--- src/rtl/irq_pend_pkg.sv ---
// Shared constants, state encoding and helpers for irq_pend_ctrl.
// Optional build macro: ROUND_ROBIN_EN.
package irq_pend_pkg;

  localparam int N_SRC = 4;
  localparam int ID_W  = 2;
  localparam int CNT_W = 8;

  typedef logic [1:0] state_t;

  localparam state_t IDLE     = 2'b00;
  localparam state_t REQ      = 2'b01;
  localparam state_t WAIT_CLR = 2'b10;

  function automatic logic [N_SRC-1:0] rotl4(
    input logic [N_SRC-1:0] v,
    input logic [ID_W-1:0]  n
  );
    logic [2*N_SRC-1:0] d;
    d = {v, v} << n;
    return d[2*N_SRC-1 -: N_SRC];
  endfunction

endpackage

--- src/rtl/irq_prio_enc.sv ---
// Fixed-priority encoder, lowest index wins.
// Purely combinational; rotation for fairness is applied by the caller.
module irq_prio_enc
  import irq_pend_pkg::*;
(
  input  logic [N_SRC-1:0] req,
  output logic [ID_W-1:0]  id,
  output logic             found
);

  assign found = |req;

  always_comb begin
    id = '0;
    unique casez (req)
      4'b???1: id = 2'd0;
      4'b??10: id = 2'd1;
      4'b?100: id = 2'd2;
      4'b1000: id = 2'd3;
      default: id = '0;
    endcase
  end

endmodule

--- src/rtl/irq_pend_ctrl.sv ---
// Edge-latched interrupt pending register with mask and ack handshake.
// Define ROUND_ROBIN_EN for rotating priority after each ack.
module irq_pend_ctrl
  import irq_pend_pkg::*;
#(
  parameter int ACK_TIMEOUT = 15
) (
  input  logic             clk,
  input  logic             reset,
  input  logic [N_SRC-1:0] irq_src,
  input  logic [N_SRC-1:0] mask,
  input  logic             ack,
  output logic [N_SRC-1:0] irq_pend,
  output logic             irq_valid,
  output logic [ID_W-1:0]  irq_id,
  output logic             timeout
);

  localparam logic [CNT_W-1:0] TMO_LAST =
    CNT_W'(ACK_TIMEOUT - 1);

  logic [N_SRC-1:0] irq_q;
  logic [N_SRC-1:0] pending;
  logic [N_SRC-1:0] rise;
  logic [N_SRC-1:0] clr;
  logic [N_SRC-1:0] req;
  state_t           state_q;
  state_t           state_d;
  logic [CNT_W-1:0] cnt_q;
  logic [CNT_W-1:0] cnt_d;
  logic [ID_W-1:0]  id_q;
  logic [ID_W-1:0]  id_d;
  logic [ID_W-1:0]  enc_id;
  logic [ID_W-1:0]  win_id;
  logic             found;
  logic             acc;
  logic             expire;
  logic             tmo_q;
  logic             tmo_d;

  assign rise     = irq_src & ~irq_q;
  assign irq_pend = pending & ~mask;
  assign acc      = (state_q == REQ) & ack;
  assign expire   = (state_q == REQ) & ~ack
                  & (cnt_q == TMO_LAST);
  assign clr      = acc ? (N_SRC'(1) << id_q)
                        : '0;

`ifdef ROUND_ROBIN_EN
  logic [ID_W-1:0] last_q;
  logic [ID_W-1:0] start;

  assign start  = last_q + ID_W'(1);
  // Rotate so the source after last_id lands on bit 0.
  assign req    = rotl4(irq_pend, -start);
  assign win_id = enc_id + start;

  always_ff @(posedge clk or posedge reset) begin
    if (reset) begin
      last_q <= ID_W'(3);
    end else if (acc) begin
      last_q <= id_q;
    end
  end
`else
  assign req    = irq_pend;
  assign win_id = enc_id;
`endif

  irq_prio_enc u_enc (
    .req   (req),
    .id    (enc_id),
    .found (found)
  );

  always_ff @(posedge clk or posedge reset) begin
    if (reset) begin
      state_q <= IDLE;
    end else begin
      state_q <= state_d;
    end
  end

  always_comb begin
    state_d = state_q;
    unique case (state_q)
      IDLE: begin
        if (found) state_d = REQ;
      end
      REQ: begin
        if (ack) begin
          state_d = WAIT_CLR;
        end else if (cnt_q == TMO_LAST) begin
          state_d = IDLE;
        end
      end
      WAIT_CLR: state_d = IDLE;
      default:  state_d = IDLE;
    endcase
  end

  always_comb begin
    cnt_d = cnt_q;
    id_d  = id_q;
    tmo_d = 1'b0;
    unique case (state_q)
      IDLE: begin
        if (found) begin
          id_d  = win_id;
          cnt_d = '0;
        end
      end
      REQ: begin
        cnt_d = cnt_q + CNT_W'(1);
        tmo_d = expire;
      end
      default: ;
    endcase
  end

  always_ff @(posedge clk or posedge reset) begin
    if (reset) begin
      irq_q   <= '0;
      pending <= '0;
      cnt_q   <= '0;
      id_q    <= '0;
      tmo_q   <= 1'b0;
    end else begin
      irq_q   <= irq_src;
      pending <= rise | (pending & ~clr);
      cnt_q   <= cnt_d;
      id_q    <= id_d;
      tmo_q   <= tmo_d;
    end
  end

  assign irq_valid = (state_q == REQ);
  assign irq_id    = id_q;
  assign timeout   = tmo_q;

endmodule

--- config.mk ---
export PLATFORM = asap7
export DESIGN_NAME = irq_pend_ctrl
export DESIGN_NICKNAME = d
export VERILOG_FILES = /design/src/rtl/irq_pend_pkg.sv /design/src/rtl/irq_prio_enc.sv /design/src/rtl/irq_pend_ctrl.sv
export SDC_FILE = /design/constraint.sdc
export NUM_CORES = 1
export LEC_CHECK = 0
export ABC_AREA = 0
export BUFFER_PORTS_ARGS = -buffer_cell BUFx3_ASAP7_75t_R
export CELL_PAD_IN_SITES_DETAIL_PLACEMENT = 1
export CELL_PAD_IN_SITES_GLOBAL_PLACEMENT = 1
export CORE_MARGIN = 1
export CORE_UTILIZATION = 39
export CORNER = WC
export CTS_CLUSTER_SIZE = 30
export DETAILED_ROUTE_END_ITERATION = 6
export PLACE_DENSITY_LB_ADDON = 0.1
export SYNTH_ARGS = -nofsm -noshare
export SYNTH_HDL_FRONTEND = slang
export SYNTH_HIERARCHICAL = 1
export SYNTH_MINIMUM_KEEP_SIZE = 0
export SYNTH_SLANG_ARGS = --single-unit
--- constraint.sdc ---
# times in ps, capacitances in fF
create_clock -name clk -period 400 [get_ports clk]
set_input_delay 40 -clock clk [delete_from_list [all_inputs] [get_ports clk]]
set_output_delay 40 -clock clk [all_outputs]
set_load 5 [all_outputs]
Yosys cells after proc, flatten, opt, wreduce, memory -nomap -nowiden
Index checks and enable logic that the tools add are counted.
- input bits: 11
- output and inout bits: 8
- logic and storage cells: 41
- flip-flop bits (word level): 21
- reductions and logical operators: 6
- bitwise gates (word level): 11
- shift operators: 1
- add/subtract/negate cells: 1
- mux-type cells: 9
- eq/ne operators: 7
- operators by type and width (operator ; count):
    $pmux 8 s2 ; 1
    $and 4x4->4 ; 3
    $not 4->4 ; 3
    $add 8x1->8 const B ; 1
    $eq 8x4->1 const B ; 1
    $mux 8 ; 1
    $mux 2 ; 3
    $pmux 2 s3 ; 1
    $reduce_and 2->1 ; 3
    $eq 4x4->1 const B ; 1
    $mux 4 ; 1
    $or 4x4->4 ; 1
    $pmux 2 s2 ; 1
    $reduce_or 4->1 ; 1
    $shl 1x2->4 const A ; 1
    $and 1x1->1 ; 3
    $eq 3x3->1 const B ; 1
    $ne 3x2->1 const B ; 1
    $eq 2x1->1 const B ; 1
    $eq 2x2->1 const B ; 1
    $logic_not 2->1 ; 1
    $ne 2x2->1 const B ; 1
    $reduce_bool 2->1 ; 1
    $mux 1 ; 1
    $not 1->1 ; 1

Logic depth before layout (Yosys ltp)
Gate-level depths: netlist (run 1).
- depth after elaboration: 6
- mapped depth: 7
- depth with buffers taken out: 6

Cells and area by module
Netlist (run 1), hierarchy kept.
- by module, submodules not included (module ; cells an instance ; area each (um^2) ; times used):
    irq_pend_ctrl ; 94 ; 14.216 ; 1
    irq_prio_enc ; 6 ; 0.554 ; 1

Least setup slack after synthesis (run 1)
No wires, ideal clock.
- path type: register -> register
- from: register pending[1]
- to: register cnt_q[6]
- stages on the path, launching flop included: 8
- buffers on the path: 1
- setup time: 12.3 ps
- path slack: -31.0 ps
- required time: 387.7 ps
- arrival time: 418.7 ps
- clock period less this slack: 431.0 ps
- cells stage by stage: DFFASRHQNx1 NOR2x1 OR4x2 INVx1 OR3x1 BUFx2 OA211x2 AO21x2
- word-level cells in the longest chain between the ends: 4
- ends and longest elaborated chain (item ; line ; source):
    start: declaration ; irq_pend_ctrl.sv:23 ; logic [N_SRC-1:0] pending;
    start signal: assignment ; irq_pend_ctrl.sv:130 ; pending <= rise | (pending & ~clr);
    $and 4x4->4 ; irq_pend_ctrl.sv:42 ; assign irq_pend = pending & ~mask;
    named net irq_pend[1] ; irq_pend_ctrl.sv:13 ; output logic [N_SRC-1:0] irq_pend,
    $reduce_or 4->1 ; irq_prio_enc.sv:11 ; assign found = |req;
    named net found ; irq_pend_ctrl.sv:35 ; logic found;
    $ne 2x2->1 (no line) ; - ;
    $reduce_and 2->1 (no line) ; - ;
    end signal: assignment ; irq_pend_ctrl.sv:131 ; cnt_q <= cnt_d;
    end: declaration ; irq_pend_ctrl.sv:29 ; logic [CNT_W-1:0] cnt_q;
The timed path passes the listed nets, and every way through them passes these cells.
A chain may end at the register's enable or synchronous reset.

Worst setup path in the final report (run 1)
- from: register pending[2]
- to: register id_q[0], in the netlist irq_id[0]
- word-level cells in the longest chain between the ends: 3
- elaborated cells on any way between the ends: 6
- classes of those cells: eq/ne (2); mux (1); bitwise (1); reduce/logical (2)
- ends and longest elaborated chain (item ; line ; source):
    $and 4x4->4 ; irq_pend_ctrl.sv:42 ;
    $reduce_or 4->1 ; irq_prio_enc.sv:11 ;
    named net found ; irq_pend_ctrl.sv:35 ;
    $reduce_and 2->1 (no line) ; - ;
    end signal: assignment ; irq_pend_ctrl.sv:132 ; id_q <= id_d;
    end: declaration ; irq_pend_ctrl.sv:31 ; logic [ID_W-1:0] id_q;
The timed path passes the listed nets, and every way through them passes these cells.

==> results of run 1 <==
## cells in the final DEF, fill, tap and decap left out, types with 5 or more instances in the layout
cell type    instances
INVx1               18
BUFx2               23
NOR2x1               5
NAND2x1              5
DFFASRHQNx1         21
AO21x1               6
TIEHIx1             21
BUFx3               19
## where the power goes
| group | switching, mW | internal (mW) | total, mW | leakage (nW) |
|---|---|---|---|---|
| sequential | 0.0121 | 0.0564 | 0.0686 | 48.3 |
| combinational | 0.0489 | 0.0390 | 0.0880 | 138 |
| clock | 0.0142 | 0.00794 | 0.0222 | 3.77 |
## cell families after synthesis
family / after synthesis / share of synthesized area, %
AOI/OAI and AO/OA: 21 / 15.10
xor gates and xnor gates: 1 / 1.086
and+or+nand+nor: 34 / 22.01
other: 1 / 0.2962
buffers and inverters: 22 / 7.601
DFF: 21 / 53.90
## area by class of cell
cell class                      instances  area, um^2  share of cell area, %
Clock buffer                            4      0.2916                  1.438
Timing Repair Buffer                   38       3.047                  15.03
Inverter                               19      0.8456                  4.170
Multi-Input combinational cell         56       5.934                  29.26
Sequential cell                        21       7.961                  39.25
Tap cell                               44       1.283                  6.326
Tie cell                               21      0.9185                  4.529
## worst min-delay path, stage by stage
cell and delay, ps:
BUFx2 23, BUFx3 24, INVx1 48
## worst max path at each step
stage	startpoint	endpoint	slack (ps)
4_1_cts	state_q[0]	irq_valid	1
6_report	pending[2]	irq_id[0]	11
3_3_place_gp	pending[2]	irq_id[1]	16
2_1_floorplan	pending[1]	cnt_q[6]	-0.2
5_1_grt	pending[2]	irq_id[0]	2
3_5_place_dp	pending[2]	irq_id[0]	11
## through the flow
step | utilization (%) | hold WS [ps]
2_1_floorplan | - | 21.14
3_3_place_gp | 52.90 | 45.74
3_5_place_dp | 52.90 | 46.02
4_1_cts | 55.71 | 10.50
5_1_grt | 55.95 | 10.03
6_report | 55.95 | 9.693
## per-layer routing
metal,share of wire [%],global-route usage (%),up-vias
M2,39,12.66,595
M4,5.2,1.610,16
M3,50,11.89,43
M1,-,-,427
M6,0,0,0
M5,4.9,2.209,0
M7,0,0,-
## flip-flops by register name, indices dropped and copies added, names as in the netlist
register	flops
pending	4
timeout	1
state_q	2
irq_q	4
cnt_q	8
irq_id	2
## timing repair
| item | CTS | global route |
|---|---|---|
| endpoints found under the hold margin | 18 | 0 |
| setup endpoints to repair | 0 | 3 |
| resized for setup | 0 | 3 |
| hold buffers | 10 | 0 |
==> flow_metrics.env, run 1 <==
export IMPL_grt_usage_pct=5.808
export IMPL_grt_pass1_wl_um=490
export IMPL_reg2reg_to="irq_id[0]"
export IMPL_rsz0062_at_grt="false"
export IMPL_ys_ff_latch=21
export IMPL_grt_max_degree=14
export IMPL_wirelength_um=286
export IMPL_rr_startpoint="pending[2]"
export IMPL_dpl_cell_count=189
export IMPL_synth_top_area_share_pct=53.90
export IMPL_synth_common_cells="DFFASRHQNx1, INVx1, NOR2x1"
export IMPL_final_layout_size_suffix_gt1_share_pct=37.74
export IMPL_synthCells=100
export IMPL_crit_buf_inv=2
export IMPL_postCtsSetupRepairBufs=0
export IMPL_area_delta_synth_final_pct=37.31
export IMPL_m3_length_um=144
export IMPL_total_power_mw=0.1787
export IMPL_stdcell_area_um2=20.28
export IMPL_gp_congestion=0.4623
export IMPL_worstSetupPathDepth=6
export IMPL_numPortBuffers=18
export IMPL_drt_iter0_markers=9
export IMPL_finalSetupTns_ps=0
export IMPL_crit_family="simple AND/OR/NAND/NOR gates"
export IMPL_dr_wl_m4_um=15
export IMPL_max_slew_margin_rel_pct=63.88
export IMPL_hold_viol_final=0
export IMPL_yosysTopAreaCell="DFFASRHQNx1"
export IMPL_drc=0
export IMPL_cellPowerDensity_nw_per_um2=8813
export IMPL_num_antenna_cells=0
export IMPL_vdd_drop_max_v=0.002266
export IMPL_path_clk_slew_ps=53
export IMPL_io_pin_count=19
export IMPL_clock_latency_ps=69
export IMPL_ant_nets=0
export IMPL_fin_crit_ps=389.2
export IMPL_yosys_cell_types_count=23
export IMPL_ff2ff_setup_slack_ps=11
export IMPL_post_drt_wl_per_cell_um=1.409
export IMPL_final_nets=171
export IMPL_htreeDepth=1
export IMPL_yosys_cell_count_top_type="DFFASRHQNx1"
export IMPL_cts_tree="built"
export IMPL_syn_area_per_cell_um2=0.1477
export IMPL_placed_area_um2=19.17
export IMPL_p_leak_nw=189.6
export IMPL_cts_root_buf="BUFx2"
export IMPL_slew_viol_final=0
export IMPL_critPathCaptureType="register"
export IMPL_status="complete, no violations"
export IMPL_grt_ovfl_total=0
export IMPL_num_fill_cells=268
export IMPL_num_vias=1081
export IMPL_worstPathArrival_ps=434
export IMPL_die_area_um2=66.47
export IMPL_fin_crit_sh_pct=97.30
export IMPL_place_ws_ps=10.66
export IMPL_slowest_stage="DFFASRHQNx1"
export IMPL_slowest_delay_ps=110
export IMPL_critPathLaunchType="register"
export IMPL_hpwl_um=233.4
export IMPL_clk_path_buf_depth=2
export IMPL_finalClockSkew_ps=6.469
export IMPL_cts_buffers=3
export IMPL_dieHeight_um=8.153
export IMPL_syn_area_um2=14.77
export IMPL_crit_type="register to register"
export IMPL_path_cells="NOR2x2 > OR4x2 > INVx1 > OR3x1 > BUFx3 > OA21x2"
export IMPL_synthTopCellsByArea="DFFASRHQNx1, INVx1, NOR2x1, AO21x1, NAND2x1"
export IMPL_row_count=22
export IMPL_finalSetupViolations=0
export IMPL_core_um2=36.25
export IMPL_worst_slack_ps=10.82
export IMPL_fin_cells=203
export IMPL_tightest_slew_ps=115.6
export IMPL_cap_viol_max_count=0
export IMPL_detail_route_first_pass_iterations=2
export IMPL_synth_top_flop_cell="DFFASRHQNx1"
export IMPL_clock_sinks=21
export IMPL_hold_class="primary input to asynchronous set/reset pin"
export IMPL_via_per_inst=5.325
export IMPL_wl_m2_um=112
export IMPL_synthArstFlopShare_pct=100.0
export IMPL_max_freq_mhz=2569
export IMPL_grt_pass1_vias=1100
export IMPL_start_util_pct=40.75
export IMPL_cp_max_fo=7
export IMPL_required_ps=444
export IMPL_synthesis_yosys_warnings=33
export IMPL_reg2regPathDepth=6
export IMPL_die_w_um=8.153
export IMPL_yosysSeqAreaShare_pct=53.90
No activity file was read; power rests on OpenSTA's default activity.
==> run 2: changes to the inputs <==
ABC_AREA = 1   (was 0)
==> flow_metrics.env, run 2 <==
export IMPL_cts_tree="built"
export IMPL_cap_viol_max_count=0
export IMPL_min_path_cells=3
export IMPL_synthCells=114
export IMPL_critPathLaunchType="register"
export IMPL_row_count=24
export IMPL_max_freq_mhz=2670
export IMPL_num_vias=1111
export IMPL_via_per_inst=5.005
export IMPL_post_drt_wl_per_cell_um=1.329
export IMPL_cts_buffers=3
export IMPL_final_layout_size_suffix_gt1_share_pct=34.48
export IMPL_grt_pass1_vias=1142
export IMPL_max_slew_margin_rel_pct=67.80
export IMPL_rr_startpoint="pending[3]"
export IMPL_required_ps=443
export IMPL_ff2ff_setup_slack_ps=25
export IMPL_dpl_cell_count=201
export IMPL_grt_usage_pct=5.241
export IMPL_reg2reg_to="irq_id[1]"
export IMPL_largest_reg_flops=8
export IMPL_synthArstFlopShare_pct=100.0
export IMPL_clock_sinks=21
export IMPL_p_sw_mw=0.07673
export IMPL_ys_ff_latch=21
export IMPL_num_fill_cells=301
export IMPL_tightest_slew_ps=103.1
export IMPL_gp_congestion=0.5115
export IMPL_reg_largest_list="cnt_q: 8 flops, irq_q: 4 flops, pending: 4 flops"
export IMPL_clk_path_buf_depth=2
export IMPL_regMostFlops="cnt_q"
export IMPL_yosys_cell_types_count=25
export IMPL_hold_path_endpoint="irq_q[3]"
export IMPL_ant_nets=0
export IMPL_wirelength_um=295
export IMPL_finalSetupViolations=0
export IMPL_hpwl_um=242.2
export IMPL_fin_crit_ps=374.6
export IMPL_final_common_cell="BUFx2"
export IMPL_numPortBuffers=18
export IMPL_finalClockSkew_ps=6.255
export IMPL_wl_m2_um=115
export IMPL_clockPowerShare_pct=12.4
export IMPL_syn_area_um2=16.83
export IMPL_reg2regPathDepth=6
export IMPL_multiInputGateArea_um2=7.640
export IMPL_stdcell_area_um2=22.09
export IMPL_worstPathArrival_ps=418
export IMPL_path_clk_slew_ps=52
export IMPL_dr_wl_m4_um=14
export IMPL_io_pin_count=19
export IMPL_die_w_um=8.568
export IMPL_synth_top_area_share_pct=47.31
export IMPL_htreeDepth=1
export IMPL_placed_area_um2=20.48
export IMPL_final_cell_mix="BUFx2, DFFASRHQNx1, TIEHIx1"
export IMPL_final_nets=186
export IMPL_p_seq_share_pct=36.6
export IMPL_num_antenna_cells=0
export IMPL_synth_common_cells="DFFASRHQNx1, NAND2x1, NOR2x1"
export IMPL_fin_hold_ws_ps=15.61
export IMPL_vdd_drop_max_v=0.001616
export IMPL_fin_cells=222
export IMPL_crit_start="pending[3]"
export IMPL_fin_crit_sh_pct=93.65
export IMPL_yosysSeqAreaShare_pct=47.31
export IMPL_finalSetupTns_ps=0
export IMPL_grt_ovfl_total=0
export IMPL_crit_type="register to register"
export IMPL_yosys_cell_count_top_type="DFFASRHQNx1"
export IMPL_grt_pass1_wl_um=495
export IMPL_cp_max_fo=5
export IMPL_synthesis_yosys_warnings=33
export IMPL_cellPowerDensity_nw_per_um2=7943
export IMPL_critPathCaptureType="register"
export IMPL_synth_top_flop_cell="DFFASRHQNx1"
export IMPL_total_power_mw=0.1754
export IMPL_m3_length_um=156
export IMPL_clock_latency_ps=68
export IMPL_p_sw_share_pct=43.73
export IMPL_yosysTopAreaCell="DFFASRHQNx1"
export IMPL_min_delay_start="irq_src[3]"
export IMPL_area_delta_synth_final_pct=31.28
export IMPL_seq_area_um2=7.961
export IMPL_drt_iter0_markers=16
export IMPL_detail_route_first_pass_iterations=2
export IMPL_syn_area_per_cell_um2=0.1476
export IMPL_p_int_mw=0.09852
export IMPL_p_leak_nw=199.2
export IMPL_grt_max_degree=16
export IMPL_hold_viol_final=0
export IMPL_hold_class="primary input to register"
export IMPL_rsz0062_at_grt="false"
export IMPL_core_um2=42.34
export IMPL_synthTopCellsByArea="DFFASRHQNx1, NAND2x1, NOR2x1, OAI21x1, NOR2x2"
export IMPL_die_area_um2=73.41
export IMPL_status="complete, no violations"
export IMPL_cts_root_buf="BUFx2"
export IMPL_slew_viol_final=0
export IMPL_p_comb_share_pct=50.9
export IMPL_dieHeight_um=8.568
export IMPL_drc=0
export IMPL_start_util_pct=39.74
run 2: cell count changes after synthesis, sizes merged, moves of 5 or more:
cell | before | now
OR4 | 7 | 0
OAI21 | 3 | 8
NOR2 | 9 | 21
NAND2 | 6 | 17
run 2: final cells by class:
| cell class | instances | area share [%] |
|---|---|---|
| flip-flops and latches | 21 | 36.04 |
| multi-input cells | 72 | 34.59 |
| repair buffers | 38 | 13.73 |
| well taps | 48 | 6.337 |
| tie cells | 21 | 4.158 |
| inverters | 18 | 3.828 |
| clock buffers | 4 | 1.320 |
run 2: power by group through the flow:
| stage | logic (mW) | clock network (mW) | registers, mW |
|---|---|---|---|
| floorplan | 0.0721 | 0 | 0.0648 |
| global placement | 0.0796 | 0 | 0.0657 |
| detailed placement | 0.0808 | 0 | 0.0660 |
| CTS | 0.0823 | 0.0225 | 0.0648 |
| global route | 0.0942 | 0.0242 | 0.0651 |
| finish | 0.0894 | 0.0218 | 0.0642 |
run 2: logic make-up (layout without fill, tap and decap cells):
kind of cell | after synthesis | count (layout) | synth area share, %
AO/OA/AOI/OAI | 19 | 19 | 12.48
XOR/XNOR | 1 | 1 | 0.9532
buffers and inverters | 20 | 60 | 7.452
flip-flops | 21 | 21 | 47.31
other | 1 | 21 | 0.2600
AND/OR/NAND/NOR | 52 | 52 | 31.54
run 2: timing repair:
action | in CTS | in global routing
setup buffers | 0 | 6
resized for setup | 0 | 2
hold buffers | 10 | 1
hold endpoints to repair | 15 | 6
endpoints found under the setup margin | 0 | 3
run 2: stage by stage:
step / util (%) / worst slack (ps)
2_1_floorplan: - / 10.95
3_3_place_gp: 48.38 / 21.03
3_5_place_dp: 48.38 / 12.11
4_1_cts: 50.79 / 2.856
5_1_grt: 52.17 / 9.140
6_report: 52.17 / 25.42
run 2: critical path: stages, from the launching register on:
cell,delay [ps]
DFFASRHQNx1,109
NOR2x1,44
NOR2x2,34
NAND2x1,26
AND3x2,59
BUFx2,45
AO21x1,33
run 2: worst max-delay path by stage:
stage                       to  slack (ps)  cells past startpoint
floorplan           state_q[0]          11                      7
global placement     irq_id[1]          21                      6
detailed placement   irq_id[1]          12                      6
CTS                  irq_id[1]           3                      6
global route         irq_id[1]           9                      7
finish               irq_id[1]          25                      6
run 2: metal layers:
metal	part of all wire [%]	vias up	global-route usage, %
M1	-	453	-
M2	39	606	10.73
M3	53	42	11.27
M4	4.7	10	1.262
M5	2.7	0	2.069
M6	0	0	0
M7	0	-	0
==> run 3: changes to the inputs <==
SYNTH_HIERARCHICAL = default   (was 1)
SYNTH_MINIMUM_KEEP_SIZE = default   (was 0)
==> flow_metrics.env, run 3 <==
export IMPL_status="complete, no violations"
export IMPL_synth_top_area_share_pct=47.52
export IMPL_grt_pass1_wl_um=533
export IMPL_required_ps=360
export IMPL_hold_path_endpoint="irq_q[2]"
export IMPL_dr_wl_m4_um=11
export IMPL_syn_area_per_cell_um2=0.1432
export IMPL_final_cell_mix="NAND2x1, DFFASRHQNx1, TIEHIx1"
export IMPL_cp_max_fo=8
export IMPL_hold_viol_final=0
export IMPL_cap_viol_max_count=0
export IMPL_die_area_um2=73.17
export IMPL_rr_startpoint="cnt_q[0]"
export IMPL_synthCells=117
export IMPL_largest_reg_flops=8
export IMPL_clk_path_buf_depth=2
export IMPL_rsz0062_at_grt="false"
export IMPL_clock_latency_ps=70
export IMPL_num_antenna_cells=0
export IMPL_tightest_slew_ps=137.0
export IMPL_worstPathArrival_ps=323
export IMPL_min_delay_start="irq_src[2]"
export IMPL_wirelength_um=306
export IMPL_reg2regPathDepth=6
export IMPL_ff2ff_setup_slack_ps=71
export IMPL_finalSetupViolations=0
export IMPL_die_w_um=8.554
export IMPL_hold_class="primary input to register"
export IMPL_synth_top_flop_cell="DFFASRHQNx1"
export IMPL_via_per_inst=5.379
export IMPL_max_slew_margin_rel_pct=57.20
export IMPL_max_freq_mhz=2754
export IMPL_final_nets=180
export IMPL_grt_ovfl_total=0
export IMPL_numPortBuffers=18
export IMPL_synthArstFlopShare_pct=100.0
export IMPL_drc=0
export IMPL_crit_start="state_q[1]"
export IMPL_reg_largest_list="cnt_q: 8 flops, irq_q: 4 flops, pending: 4 flops"
export IMPL_num_vias=1151
export IMPL_vdd_drop_max_v=0.002376
export IMPL_fin_hold_ws_ps=13.23
export IMPL_synthTopCellsByArea="DFFASRHQNx1, NAND2x1, OAI21x1, AOI21x1, NOR2x2"
export IMPL_cts_tree="built"
export IMPL_row_count=23
export IMPL_synthesis_yosys_warnings=1
export IMPL_critPathLaunchType="register"
export IMPL_slowest_stage="DFFASRHQNx1"
export IMPL_fin_crit_sh_pct=90.77
export IMPL_dieHeight_um=8.554
export IMPL_cellPowerDensity_nw_per_um2=8818
export IMPL_yosysTopAreaCell="DFFASRHQNx1"
export IMPL_cts_buffers=3
export IMPL_path_cells="INVx2 > NOR2x2 > BUFx3"
export IMPL_yosys_cell_types_count=21
export IMPL_htreeDepth=1
export IMPL_io_pin_count=19
export IMPL_p_leak_nw=189.2
export IMPL_slew_viol_final=0
export IMPL_post_drt_wl_per_cell_um=1.430
export IMPL_grt_pass1_vias=1166
export IMPL_finalSetupTns_ps=0
export IMPL_core_um2=40.24
export IMPL_clock_sinks=21
export IMPL_ant_nets=0
export IMPL_regMostFlops="cnt_q"
export IMPL_crit_type="register to primary output"
export IMPL_drt_iter0_markers=12
export IMPL_area_delta_synth_final_pct=27.85
export IMPL_hpwl_um=253.5
export IMPL_fin_crit_ps=363.1
export IMPL_detail_route_first_pass_iterations=2
export IMPL_grt_max_degree=22
export IMPL_total_power_mw=0.1889
export IMPL_yosys_cell_count_top_type="NAND2x1"
export IMPL_cts_root_buf="BUFx2"
export IMPL_min_path_cells=3
export IMPL_path_clk_slew_ps=54
export IMPL_slowest_delay_ps=129
export IMPL_m3_length_um=148
export IMPL_wl_m2_um=132
export IMPL_ys_ff_latch=21
export IMPL_gp_congestion=0.5064
export IMPL_final_util_pct=53.22
export IMPL_critPathCaptureType="primary output"
export IMPL_syn_area_um2=16.75
export IMPL_final_layout_size_suffix_gt1_share_pct=28.57
export IMPL_synth_common_cells="NAND2x1, DFFASRHQNx1, INVx1"
export IMPL_final_common_cell="NAND2x1"
export IMPL_reg2reg_to="cnt_q[5]"
export IMPL_grt_usage_pct=5.680
export IMPL_postCtsSetupRepairBufs=0
export IMPL_yosysSeqAreaShare_pct=47.52
export IMPL_routed_top_layer="M5"
export IMPL_finalClockSkew_ps=6.196
export IMPL_start_util_pct=41.63
run 3: timing repair:
action | 4_1_cts | 5_1_grt
hold buffers | 9 | 0
endpoints found under the setup margin | 0 | 0
endpoints found under the hold margin | 9 | 0
resized for setup | 0 | 0
run 3: worst max-delay path, delay by kind of cell (launching register included):
family,cells,cell delay [ps]
buffers and inverters,2,84
flip-flops,1,129
AND/OR/NAND/NOR,1,38
run 3: cell type report:
| cell class | count | area [um^2] |
|---|---|---|
| tie cells | 21 | 0.9185 |
| fillers | 308 | 18.82 |
| clock buffers | 4 | 0.2916 |
| inverters | 19 | 0.9040 |
| flip-flops and latches | 21 | 7.961 |
| multi-input cells | 75 | 7.698 |
| repair buffers | 28 | 2.304 |
| well taps | 46 | 1.341 |
run 3: power by group:
group          internal, mW  switching, mW
sequential           0.0563         0.0148
combinational        0.0367         0.0585
clock               0.00794         0.0145
total                 0.101         0.0878
run 3: stage by stage:
stage                     cells  setup slack, ps  area (um^2)
final                       214            36.94        21.42
after global placement      201            77.08        20.47
after global routing        214            21.60        21.42
after detailed placement    201            71.06        20.47
after CTS                   214            34.40        21.42
after floorplan             137            81.97        17.63
run 3: cell families after synthesis:
group / share of synthesized area (%)
buffers and inverters: 6.266
DFF: 47.52
AOI/OAI and AO/OA: 16.97
and+or+nand+nor: 28.98
other: 0.2611
run 3: how the worst max path moves through the flow:
stage,to,slack (ps),cells past startpoint
3_5_place_dp,cnt_q[5],71,6
2_1_floorplan,cnt_q[2],82,5
5_1_grt,irq_valid,22,3
6_report,irq_valid,37,3
3_3_place_gp,cnt_q[7],77,6
4_1_cts,irq_valid,34,3
run 3: metal layers:
metal / up-vias / global-route usage [%]
M4: 17 / 1.370
M1: 449 / -
M2: 649 / 12.99
M7: - / 0
M3: 36 / 11.03
M6: 0 / 0
M5: 0 / 2.348
